`src/rtl/game_ctrl_pkg.sv`:
```
// Shared widths, defaults and state encoding for the game-state controller.
package game_ctrl_pkg;

    localparam int GAME_SCORE_WIDTH = 16;
    localparam int GAME_LIFE_WIDTH  = 2;
    localparam int GAME_LIVES_INIT  = 3;
    localparam int GAME_HIT_SCORE   = 1;
    localparam int GAME_INV_FRAMES  = 120;

    typedef enum logic [1:0] {
        ST_IDLE = 2'd0,
        ST_PLAY = 2'd1,
        ST_HIT  = 2'd2,
        ST_OVER = 2'd3
    } state_t;

    // Crash strobes are only recorded while the enemies are moving.
    function automatic logic is_active(input state_t s);
        return (s == ST_PLAY) || (s == ST_HIT);
    endfunction

endpackage

```
`src/rtl/game_ctrl_edge_detect.sv`:
```
// Registered single-cycle edge detector; the sampling register resets to
// RST_LEVEL so an idle input never produces a spurious pulse after reset.
module edge_detect #(
    parameter bit FALLING   = 1'b0,
    parameter bit RST_LEVEL = 1'b0
) (
    input  logic clk,
    input  logic rst,
    input  logic d,
    output logic pulse
);

    logic d_q;

    always_ff @(posedge clk or posedge rst) begin
        if (rst) begin
            d_q   <= RST_LEVEL;
            pulse <= 1'b0;
        end else begin
            d_q   <= d;
            pulse <= FALLING ? (d_q & ~d) : (~d_q & d);
        end
    end

endmodule

```
`src/rtl/game_ctrl.sv`:
```
// Game-state controller: folds per-pixel crash strobes into per-frame events
// and updates score, lives and the IDLE/PLAY/HIT/OVER state on each frame tick.
module game_ctrl
    import game_ctrl_pkg::*;
#(
    parameter int SCORE_WIDTH = GAME_SCORE_WIDTH,
    parameter int LIFE_WIDTH  = GAME_LIFE_WIDTH,
    parameter int LIVES_INIT  = GAME_LIVES_INIT,
    parameter int HIT_SCORE   = GAME_HIT_SCORE,
    parameter int INV_FRAMES  = GAME_INV_FRAMES
) (
    input  logic                   clk_vga,
    input  logic                   rst,
    input  logic                   start_i,
    input  logic                   v_sync_i,
    input  logic                   crash_enemy_bullet_i,
    input  logic                   crash_me_enemy_i,
    output logic                   en_o,
    output logic                   frame_tick_o,
    output logic [SCORE_WIDTH-1:0] score_o,
    output logic [LIFE_WIDTH-1:0]  lives_o,
    output logic                   invincible_o,
    output logic                   game_over_o
);

    localparam int INV_W = $clog2(INV_FRAMES + 1);
    localparam logic [SCORE_WIDTH-1:0] SCORE_MAX = '1;

    if (LIVES_INIT < 1 || LIVES_INIT > (2 ** LIFE_WIDTH) - 1) begin : g_bad_lives
        $error("game_ctrl: LIVES_INIT out of range");
    end
    if (INV_FRAMES < 1) begin : g_bad_inv
        $error("game_ctrl: INV_FRAMES must be at least 1");
    end

    state_t             state;
    logic [INV_W-1:0]   inv_cnt;
    logic               bullet_seen;
    logic               me_seen;
    logic               start_pulse;
    logic               active;
    logic [SCORE_WIDTH:0]   score_sum;
    logic [SCORE_WIDTH-1:0] score_sat;

    edge_detect #(.FALLING(1'b1), .RST_LEVEL(1'b1)) u_vsync_edge (
        .clk   (clk_vga),
        .rst   (rst),
        .d     (v_sync_i),
        .pulse (frame_tick_o)
    );

    edge_detect #(.FALLING(1'b0), .RST_LEVEL(1'b0)) u_start_edge (
        .clk   (clk_vga),
        .rst   (rst),
        .d     (start_i),
        .pulse (start_pulse)
    );

    // One extra bit catches the carry so the score saturates instead of wrapping.
    always_comb begin
        active    = is_active(state);
        score_sum = {1'b0, score_o} + (SCORE_WIDTH + 1)'(HIT_SCORE);
        score_sat = score_sum[SCORE_WIDTH] ? SCORE_MAX : score_sum[SCORE_WIDTH-1:0];
    end

    always_ff @(posedge clk_vga or posedge rst) begin
        if (rst) begin
            state        <= ST_IDLE;
            score_o      <= '0;
            lives_o      <= LIFE_WIDTH'(LIVES_INIT);
            inv_cnt      <= '0;
            bullet_seen  <= 1'b0;
            me_seen      <= 1'b0;
            en_o         <= 1'b0;
            invincible_o <= 1'b0;
            game_over_o  <= 1'b0;
        end else begin
            // A strobe in the tick cycle starts the next frame's flags.
            if (frame_tick_o) begin
                bullet_seen <= crash_enemy_bullet_i & active;
                me_seen     <= crash_me_enemy_i & active;
            end else begin
                bullet_seen <= bullet_seen | (crash_enemy_bullet_i & active);
                me_seen     <= me_seen | (crash_me_enemy_i & active);
            end

            case (state)
                ST_IDLE, ST_OVER: begin
                    if (start_pulse) begin
                        state        <= ST_PLAY;
                        score_o      <= '0;
                        lives_o      <= LIFE_WIDTH'(LIVES_INIT);
                        inv_cnt      <= '0;
                        bullet_seen  <= 1'b0;
                        me_seen      <= 1'b0;
                        en_o         <= 1'b1;
                        invincible_o <= 1'b0;
                        game_over_o  <= 1'b0;
                    end
                end

                ST_PLAY: begin
                    if (frame_tick_o) begin
                        if (bullet_seen) begin
                            score_o <= score_sat;
                        end
                        if (me_seen) begin
                            lives_o <= lives_o - LIFE_WIDTH'(1);
                            if (lives_o == LIFE_WIDTH'(1)) begin
                                state       <= ST_OVER;
                                en_o        <= 1'b0;
                                game_over_o <= 1'b1;
                            end else begin
                                state        <= ST_HIT;
                                inv_cnt      <= INV_W'(INV_FRAMES);
                                invincible_o <= 1'b1;
                            end
                        end
                    end
                end

                ST_HIT: begin
                    if (frame_tick_o) begin
                        if (bullet_seen) begin
                            score_o <= score_sat;
                        end
                        if (inv_cnt == INV_W'(1)) begin
                            state        <= ST_PLAY;
                            inv_cnt      <= '0;
                            invincible_o <= 1'b0;
                        end else begin
                            inv_cnt <= inv_cnt - INV_W'(1);
                        end
                    end
                end

                default: state <= ST_IDLE;
            endcase
        end
    end

endmodule

```
`config.mk`:
```
export PLATFORM = asap7
export DESIGN_NAME = game_ctrl
export DESIGN_NICKNAME = d
export VERILOG_FILES = /design/src/rtl/game_ctrl_pkg.sv /design/src/rtl/game_ctrl_edge_detect.sv /design/src/rtl/game_ctrl.sv
export SDC_FILE = /design/constraint.sdc
export NUM_CORES = 1
export LEC_CHECK = 0
export BUFFER_PORTS_ARGS = -buffer_cell BUFx3_ASAP7_75t_R
export CELL_PAD_IN_SITES_DETAIL_PLACEMENT = 2
export CELL_PAD_IN_SITES_GLOBAL_PLACEMENT = 2
export CORE_MARGIN = 0.75
export CORE_UTILIZATION = 35
export CORNER = TC
export DETAILED_ROUTE_END_ITERATION = 6
export PLACE_DENSITY = 0.79
export SYNTH_ARGS = -nofsm -noshare
export SYNTH_HDL_FRONTEND = slang
export SYNTH_SLANG_ARGS = --single-unit
```
`constraint.sdc`:
```
# times in ps, capacitances in fF
create_clock -name clk_vga -period 320 [get_ports clk_vga]
set_input_delay 16 -clock clk_vga [delete_from_list [all_inputs] [get_ports clk_vga]]
set_output_delay 16 -clock clk_vga [all_outputs]
set_load 3 [all_outputs]
```
Word level (Yosys, flattened, before mapping)
Index checks and enable logic that the tools add are counted.
- bits in registers: 36
- input port bits: 6
- output and inout port bits: 22
- add/sub/neg operators: 3
- equal/unequal tests: 14
- muxes and demuxes: 45
- bitwise operators: 8
- reduce and logical (&&, ||, !) cells: 11
- operator list (operator ; number):
    two-way mux 16 bit ; 4
    two-way mux 7 bit ; 6
    case mux 16 bit (2 select lines) ; 1
    case mux 7 bit (3 select lines) ; 1
    two-way mux 1 bit ; 20
    adder 16 x 1 -> 17 bit, second input constant ; 1
    two-way mux 2 bit ; 8
    AND reduction 5 bit ; 3
    != test 2 x 1 -> 1 bit, second input constant ; 7
    == test 7 x 1 -> 1 bit, second input constant ; 1
    subtractor 7 x 1 -> 7 bit, second input constant ; 1
    case mux 2 bit (3 select lines) ; 1
    AND reduction 6 bit ; 1
    bitwise AND 1 bit ; 4
    == test 2 x 1 -> 1 bit, second input constant ; 2
    == test 2 bit, second input constant ; 2
    != test 2 bit, second input constant ; 2
    case mux 1 bit (2 select lines) ; 2
    case mux 2 bit (2 select lines) ; 1
    AND reduction 4 bit ; 1
    OR reduction 2 bit ; 2
    case mux 1 bit (3 select lines) ; 1
    AND reduction 3 bit ; 1
    logical NOT 2 bit ; 1
    5 further kinds ; 7

Logic depth before layout (Yosys ltp)
Gate-level depths: netlist of run 1.
- depth in word-level cells: 7
- gate-level depth with buffers: 8
- gate-level depth less buffers: 5

Hierarchy
Synthesis of run 1 repeated with hierarchy kept, for this count alone.
- cell total of the unflattened synthesis: 226
- area total of the unflattened synthesis: 31.478 um^2
- by module, submodules not included (module ; times used ; cells an instance ; area each (um^2) ; sequential area each (um^2)):
    game_ctrl ; 1 ; 214 ; 29.379 ; 12.131
    edge_detect (u_vsync_edge) ; 1 ; 6 ; 1.064 ; 0.758
    edge_detect (u_start_edge) ; 1 ; 6 ; 1.035 ; 0.758

Worst setup path before layout of run 1
No wires, ideal clock.
- kind: reg2reg
- start: reg score_o[1]
- end: reg score_o[13]
- arrival: 298.3 ps
- slack: -5.6 ps
- stages on the path, launching flop included: 7
- buffers on the path: 1
- clock period less this slack: 325.6 ps
- cell sequence: DFFASRHQNx1 OR3x1 OR4x1 OR5x2 OR2x2 BUFx6f NAND3x2
- word-level cells in the longest chain between the ends: 5
- RTL lines (what ; RTL line ; source):
    start, declared ; game_ctrl.sv:20 ; output logic [SCORE_WIDTH-1:0] score_o,
    start signal, assigned ; game_ctrl.sv:105 ; score_o <= score_sat;
    start signal, assigned ; game_ctrl.sv:125 ; score_o <= score_sat;
    adder 16 x 1 -> 17 bit ; game_ctrl.sv:62 ; score_sum = {1'b0, score_o} + (SCORE_WIDTH + 1)'(HIT_SCORE);
    two-way mux 16 bit ; game_ctrl.sv:63 ; score_sat = score_sum[SCORE_WIDTH] ? SCORE_MAX : score_sum[SCORE_WIDTH-1:0];
    two-way mux 16 bit ; game_ctrl.sv:104, game_ctrl.sv:124 ;
    two-way mux 16 bit ; game_ctrl.sv:123 ; if (frame_tick_o) begin
    case mux 16 bit (2 select lines) ; game_ctrl.sv:87 ; case (state)
No other way between the ends. The select of a mux whose other input is x is not followed.
A chain may end at the register's enable or synchronous reset.

Worst setup path in the final report of run 1
Ends and elaborated chain as after synthesis.

==> run metrics, run 1 <==
Hold Path Depth 4; Max Freq 3.34 GHz; wire length on M3 315 µm; peak supply drop 3.07 mV; Synth top cells by count INVx1, DFFASRHQNx1, OR3x1, OA21x2, NAND2x1; final net count 308; CTS root buffer BUFx2; critical path class reg -> reg; CTS Sinks 36; Vias/cell 6.34; drt total wl 653 µm; Simple-Gate Fraction of Synth Area 26.0%; die width 10.8 µm; Num CTS Buffers 5; GRT Overall Usage 7.62%; M2 Wirelength 278 µm; Slew Limit Fails 0; Net Switching 0.000218 W; count of final setup violators 0; Max H-tree Level 2; Comb power frac 48.3%; I/O pins 28; Vias 2352; crit path capture type flop; worst rel slew slack 65.5%; area of the multi-input gates 14.4 µm²; Post-Syn Area per Cell 0.139 µm²; Flop pwr share 36.0%; grt total ovfl 0; Fin. Hold Viols 0; Startpoint Class flop; hold_ws 9.15 ps; Hold Crit Class in -> reg; die height 10.8 µm; largest family of logic cells by synthesized area simple AND/OR/NAND/NOR gates; Area Growth Syn to Fin 25.2%; status completed; GPL Wtd Cong 0.540; worst path required time 354 ps; most frequent cell after synthesis INVx1; share of cells above drive strength 1 31.7%; max-cap check violation count 0; clk buf depth 2; Final HPWL DP 468 µm; largest net degree at the start of global routing 27; RSZ-0062 raised after global routing false; Top FF cell, synth DFFASRHQNx1; final worst-path cycle share 93.5%; PostCTS Resize Cnt 0; post-synth top area cell DFFASRHQNx1; Power Total 0.000505 W; Cell variety after synth 34; Synth Instances 219; Area contributors post-synth DFFASRHQNx1, OA21x2, INVx1; CP arrival 334 ps; synthesized-area fraction occupied by adder cells 0%; clock share of power 15.7%; Post-CTS Setup Bufs 0; worst slew pin tran 110 ps; hold-fix buffers at CTS 12; row cnt 34; post-layout util 44.6%; critical-path maximum fanout 4; Final min period 299 ps; DRC errors left 0; Yosys reg bits 36; clock latency on the worst-skew pair 55 ps; TritonCTS clock tree built; initial core utilization 35.6%; ys async rst share 100%; final clock skew 6.41 ps; Cell Pwr Density 13300 mW/mm²; wire per inst 1.76 µm; DRT antenna net count 0; register area share after synthesis 45.0%; warnings from Yosys 1; xor and xnor fraction of the mapped netlist area 0.528%; Worst-path clk slew 34 ps; diodes inserted 0; drt first pass iters 2; Switching Fraction 43.0%; Filler Cell Count 569; Cell Area, Synth 30.4 µm²; Register Area 13.6 µm²; share of the synthesized area in the top cell type 45.0%; Core Region 85.3 µm²; vias in the first global route 2272; M4 routed WL 39 µm; buffers added on ports 27; Leak 29.4 nW; drt first-iter violations 69; first-pass GRT wire length 1100 µm; complex-gate fraction of the synthesized area 20.7%; die area 117 µm²; R2R depth 5; P_int 0.000288 W
path summary, 6_finish.rpt:
kind / from / end / slack [ps]
max in group asynchronous: rst / score_o[5]$_DFFE_PP0P_ / 207
min in group asynchronous: rst / inv_cnt[3]$_DFFE_PP0P_ / 12
worst max-delay path: score_o[1]$_DFFE_PP0P_ / score_o[13]$_DFFE_PP0P_ / 21
worst max register to register: score_o[1]$_DFFE_PP0P_ / score_o[13]$_DFFE_PP0P_ / 21
worst min-delay path: v_sync_i / u_vsync_edge.d_q$_DFF_PP1_ / 9
worst min register to register: u_vsync_edge.d_q$_DFF_PP1_ / u_vsync_edge.pulse$_DFF_PP0_ / 52
power groups by stage:
stage	combinational, W	clock [W]	sequential (W)
finish	0.000244	0.0000792	0.000182
floorplan	0.000196	0	0.000185
detailed placement	0.000242	0	0.000186
global placement	0.000240	0	0.000185
global route	0.000259	0.0000845	0.000185
CTS	0.000245	0.0000814	0.000182
final cells by class:
class / count / share of cell area [%]
Clock buffer: 7 / 1.69
Clock inverter: 1 / 0.192
Inverter: 37 / 4.26
Multi-Input combinational cell: 137 / 37.8
Sequential cell: 36 / 35.9
Tap cell: 68 / 5.22
Tie cell: 36 / 4.14
Timing Repair Buffer: 49 / 10.8
critical path: stages, from the launching register on:
cell         delay, ps
DFFASRHQNx1         66
OR3x1               42
OR4x1               44
OR5x2               66
OR2x2               45
NAND3x2             18
logic make-up after synthesis:
logic type	count (synthesis)
AND/OR/NAND/NOR	80
buffers and inverters	45
other	1
flip-flops	36
XOR/XNOR	1
AO/OA/AOI/OAI	56
registers in the layout (all words and copies together), names as in the netlist:
register and count:
me_seen 1, lives_o 2, u_start_edge.d_q 1, bullet_seen 1
u_start_edge.pulse 1, game_over_o 1, u_vsync_edge.d_q 1, score_o 16
u_vsync_edge.pulse 1, invincible_o 1, en_o 1, state 2
inv_cnt 7
through the flow:
step	setup WS (ps)	setup TNS (ps)	cell area, µm²	std cells
after CTS	19.7	0	38.0	371
after floorplan	-2.30	-3.57	31.9	254
after detailed placement	20.7	0	36.4	351
final	20.9	0	38.0	371
after global routing	12.4	0	38.0	371
after global placement	23.1	0	36.4	351
cells in the final DEF (no fill, tap or decap), types with 4 or more instances in the layout:
cell type,n
INVx1,37
AND2x2,7
BUFx2,18
NOR2x1,7
AND3x1,10
AO21x1,11
OA21x2,16
OR3x1,18
AO32x1,4
AOI21x1,8
DFFASRHQNx1,36
BUFx3,37
TIEHIx1,36
OAI21x1,8
OR2x2,6
OR4x1,7
NAND2x1,12
layer usage:
metal | vias to the layer above | part of all wire, % | GRT usage (%)
M6 | 0 | 0 | 0
M3 | 84 | 48 | 14.7
M1 | 878 | - | -
M2 | 1367 | 43 | 18.1
M5 | 0 | 3.1 | 2.26
M4 | 23 | 6.0 | 2.18
M7 | - | 0 | 0
Power figures use the tool's default switching activity.
==> inputs of run 2 (changes only) <==
- CORE_ASPECT_RATIO: unset -> 0.7
==> run metrics, run 2 (synthesis gave the netlist of run 1 again) <==
Core Region 84.1 µm²; commonest cells after routing, fill and taps aside BUFx3, INVx1, DFFASRHQNx1, TIEHIx1, OR3x1; RSZ-0062 raised after global routing false; clock latency on the worst-skew pair 56 ps; Vias 2364; Register Area 13.6 µm²; commonest non-fill, non-tap cell in the layout BUFx3; Fin. Hold Viols 0; CP max stage cell DFFASRHQNx1; row cnt 28; worst path required time 357 ps; die width 12.6 µm; crit path capture type flop; wire per inst 1.94 µm; Max H-tree Level 2; CTS root buffer BUFx4; Startpoint Class flop; buffers added on ports 27; Worst-path clk slew 23 ps; worst path cell trace INVx1 > OR4x2 > AO33x2 > AO21x1 > AOI22x1; peak supply drop 4.57 mV; CTS Sinks 36; Net Switching 0.000222 W; largest net degree at the start of global routing 19; Setup WS pre-CTS 16.8 ps; diodes inserted 0; Num CTS Buffers 5; CP arrival 336 ps; crit path buf inv count 1; Worst path max stage delay 78 ps; Filler Cell Count 578; largest registers score_o: 16 flops, inv_cnt: 7 flops; I/O pins 28; GRT Overall Usage 7.68%; DRT antenna net count 0; post-layout util 45.2%; max reg flops 16; Top reg by flops score_o; status completed; TritonCTS clock tree built; Final min period 299 ps; share of cells above drive strength 1 31.9%; Final HPWL DP 520 µm; clock share of power 18.3%; Vias/cell 6.57; max-cap check violation count 0; P_int 0.000306 W; Area Growth Syn to Fin 25.1%; count of final setup violators 0; worst slew pin tran 138 ps; final worst-path cycle share 93.4%; die area 117 µm²; Max Freq 3.35 GHz; drt first-iter violations 37; grt total ovfl 0; critical path class reg -> reg; final net count 309; Flop pwr share 34.8%; final clock skew 3.13 ps; DRC errors left 0; CP top delay family compound AO/OA/AOI/OAI gates; worst rel slew slack 56.8%; drt total wl 699 µm; Slew Limit Fails 0; clk buf depth 2; drt first pass iters 2; Hold Crit Class in -> async; first-pass GRT wire length 1150 µm; die height 9.29 µm; post-route setup slack 21.1 ps; PostCTS Resize Cnt 0; Switching Fraction 42.1%; vias in the first global route 2245; area of the multi-input gates 14.4 µm²; critical-path maximum fanout 8; Post-CTS Setup Bufs 0; Leak 30.0 nW; Comb power frac 46.9%; GPL Wtd Cong 0.540; initial core utilization 36.1%; Cell Pwr Density 13900 mW/mm²
run 2: cell types whose count changed in the layout (fill, tap and decap cells not counted), sizes merged:
| cell | delta |
|---|---|
| BUF | +1 |
run 2: area by class of cell:
| cell class | count | share of cell area, % |
|---|---|---|
| Sequential cell | 36 | 35.9 |
| Timing Repair Buffer | 50 | 11.1 |
| Tie cell | 36 | 4.15 |
| Clock buffer | 7 | 2.26 |
| Tap cell | 56 | 4.30 |
| Multi-Input combinational cell | 137 | 37.8 |
| Clock inverter | 1 | 0.192 |
| Inverter | 37 | 4.26 |
run 2: metal layers:
| metal | routed length [µm] | global-route usage (%) |
|---|---|---|
| M6 | 0 | 0 |
| M2 | 334 | 20.0 |
| M3 | 308 | 13.3 |
| M7 | 0 | 0 |
| M5 | 13 | 2.10 |
| M4 | 43 | 2.21 |
run 2: metrics by stage:
| stage | instance area (µm²) | hold slack, ps | cells | total power (W) | TNS (ps) |
|---|---|---|---|---|---|
| after global routing | 38.0 | 6.79 | 360 | 0.000550 | 0 |
| after global placement | 36.2 | 20.9 | 341 | 0.000428 | 0 |
| after floorplan | 31.9 | 5.62 | 254 | 0.000381 | -3.57 |
| final | 38.0 | 3.99 | 360 | 0.000528 | 0 |
| after CTS | 38.0 | 4.64 | 360 | 0.000528 | 0 |
| after detailed placement | 36.2 | 20.9 | 341 | 0.000432 | 0 |
run 2: path summary, 6_finish.rpt:
check	slack, ps	to	depth (start not counted)	start
worst min register to register	52	u_vsync_edge.pulse$_DFF_PP0_	1	u_vsync_edge.d_q$_DFF_PP1_
min in group clk_vga	11	u_vsync_edge.d_q$_DFF_PP1_	4	v_sync_i
max in group asynchronous	231	me_seen$_DFF_PP0_	4	rst
worst min-delay path	4	score_o[13]$_DFFE_PP0P_	3	rst
worst max register to register	21	inv_cnt[4]$_DFFE_PP0P_	5	state[1]$_DFFE_PP0P_
worst max-delay path	21	inv_cnt[4]$_DFFE_PP0P_	5	state[1]$_DFFE_PP0P_
run 2: power by group through the flow:
stage / Combinational [W] / Clock, W / Sequential, W
floorplan: 0.000196 / 0 / 0.000185
global placement: 0.000241 / 0 / 0.000186
detailed placement: 0.000244 / 0 / 0.000188
CTS: 0.000247 / 0.0000974 / 0.000184
global route: 0.000261 / 0.000103 / 0.000186
finish: 0.000247 / 0.0000967 / 0.000184
run 2: timing repair:
action | 4_1_cts | 5_1_grt
hold buffers | 11 | 0
endpoints found under the hold margin | 15 | 0
setup endpoints to repair | 0 | 0
run 2: worst reg2reg max path, stage by stage (launching register included):
cell and delay [ps]:
DFFASRHQNx1 78, INVx1 28, OR4x2 64, AO33x2 65
AO21x1 32, AOI22x1 14
==> inputs of run 3 (changes only) <==
- CORE_UTILIZATION: 35 -> 36
- CTS_BUF_LIST: unset -> BUFx4_ASAP7_75t_R
- CTS_CLUSTER_DIAMETER: unset -> 20
- PLACE_DENSITY: 0.79 -> 0.81
==> run metrics, run 3 (synthesis gave the netlist of run 1 again) <==
Comb power frac 48.6%; final net count 311; GPL Wtd Cong 0.548; fin area 38.0 µm²; Top reg by flops score_o; Worst path max stage delay 81 ps; clock latency on the worst-skew pair 56 ps; Startpoint Class flop; status finished with violations; max-cap check violation count 0; I/O pins 28; Worst-path clk slew 24 ps; final worst-path cycle share 93.2%; post-layout util 45.8%; Max H-tree Level 2; largest net degree at the start of global routing 19; P_int 0.000294 W; critical-path maximum fanout 12; Hold Crit Class in -> async; Filler Cell Count 554; Final min period 298 ps; final clock skew 4.29 ps; peak supply drop 5.15 mV; R2R depth 5; Post-CTS Setup Bufs 0; Area Growth Syn to Fin 25.1%; DRT antenna net count 0; Vias/cell 6.50; RSZ-0062 raised after global routing false; worst path required time 358 ps; die height 9.18 µm; count of final setup violators 0; Net Switching 0.000221 W; diodes inserted 0; drt first-iter violations 93; DRC errors left 0; vias in the first global route 2319; CP top delay family compound AO/OA/AOI/OAI gates; worst r2r src state[1]$_DFFE_PP0P_; TritonCTS clock tree built; failing checks hold timing; clk buf depth 2; Slew Limit Fails 0; grt total ovfl 0; Vias 2353; worst path cell trace XOR2x2 > OR2x2 > AO33x2 > AO21x1 > AOI22x1; hold-fix buffers at CTS 11; Leak 30.1 nW; Num CTS Buffers 5; Cell Pwr Density 13600 mW/mm²; clock share of power 15.7%; commonest cells after routing, fill and taps aside BUFx3, INVx1, DFFASRHQNx1, TIEHIx1, OR3x1; drt total wl 711 µm; Post-DP Area 36.4 µm²; worst rel slew slack 59.9%; die width 12.5 µm; Reg2Reg Capture Point inv_cnt[5]$_DFFE_PP0P_; CTS root buffer BUFx4; Max Freq 3.35 GHz; max reg flops 16; drt first pass iters 3; Power Total 0.000515 W; Register-to-Register Setup Slack 22 ps; die area 115 µm²; Flop pwr share 35.7%; CTS Sinks 36; critical path class reg -> reg; Final HPWL DP 542 µm; buffers added on ports 27; wire per inst 1.96 µm; commonest non-fill, non-tap cell in the layout BUFx3; largest registers score_o: 16 flops, inv_cnt: 7 flops; hold_ws -1.06 ps; row cnt 28; Core Region 82.9 µm²; worst slew pin tran 128 ps; crit path buf inv count 0; share of cells above drive strength 1 32.4%; CP max stage cell DFFASRHQNx1; initial core utilization 36.6%; PostCTS Resize Cnt 0; CP arrival 336 ps; Switching Fraction 42.9%; first-pass GRT wire length 1150 µm; GRT Overall Usage 7.93%; Fin. Hold Viols 1; crit path capture type flop
## run 3: cell types whose count changed in the layout (fill, tap and decap cells not counted), sizes merged
cell,delta
BUF,+1
INV,+1
## run 3: worst min-delay path, delay by kind of cell
kind | cells | cell delay, ps
buffers and inverters | 3 | 79
## run 3: power by group through the flow
stage	clock network [W]	logic [W]	registers [W]
2_1_floorplan	0	0.000196	0.000185
3_3_place_gp	0	0.000244	0.000186
3_5_place_dp	0	0.000248	0.000187
4_1_cts	0.0000822	0.000251	0.000184
5_1_grt	0.0000868	0.000264	0.000187
6_report	0.0000810	0.000250	0.000184
## run 3: layout make-up
| class | instances | area, µm² | area share, % |
|---|---|---|---|
| clock buffers | 6 | 0.612 | 1.61 |
| clock inverters | 2 | 0.131 | 0.346 |
| inverters | 37 | 1.62 | 4.26 |
| multi-input cells | 137 | 14.4 | 37.8 |
| flip-flops and latches | 36 | 13.6 | 35.9 |
| well taps | 56 | 1.63 | 4.30 |
| tie cells | 36 | 1.57 | 4.15 |
| repair buffers | 52 | 4.39 | 11.6 |
## run 3: how the worst max path moves through the flow
stage,from,to,slack [ps],cells after the start
finish,state[1]$_DFFE_PP0P_,inv_cnt[5]$_DFFE_PP0P_,22,5
CTS,score_o[0]$_DFFE_PP0P_,score_o[0]$_DFFE_PP0P_,22,5
global route,state[1]$_DFFE_PP0P_,score_o[2]$_DFFE_PP0P_,9,7
floorplan,score_o[1]$_DFFE_PP0P_,score_o[13]$_DFFE_PP0P_,-2,6
global placement,score_o[0]$_DFFE_PP0P_,score_o[13]$_DFFE_PP0P_,23,5
detailed placement,score_o[0]$_DFFE_PP0P_,score_o[13]$_DFFE_PP0P_,18,5
## run 3: stage by stage
stage / instances / hold slack [ps] / worst slack, ps / setup TNS (ps)
after global placement: 343 / 20.7 / 23.1 / 0
after CTS: 362 / 1.14 / 22.5 / 0
after global routing: 362 / 0.208 / 9.49 / 0
after floorplan: 254 / 5.62 / -2.30 / -3.57
final: 362 / -1.06 / 21.9 / 0
after detailed placement: 343 / 20.9 / 18.1 / 0
## run 3: layer usage
metal | wire, µm | vias to the layer above | global-route usage [%]
M1 | - | 884 | -
M2 | 316 | 1354 | 20.1
M5 | 11 | 0 | 1.59
M7 | 0 | - | 0
M4 | 48 | 19 | 2.40
M6 | 0 | 0 | 0
M3 | 334 | 96 | 14.6
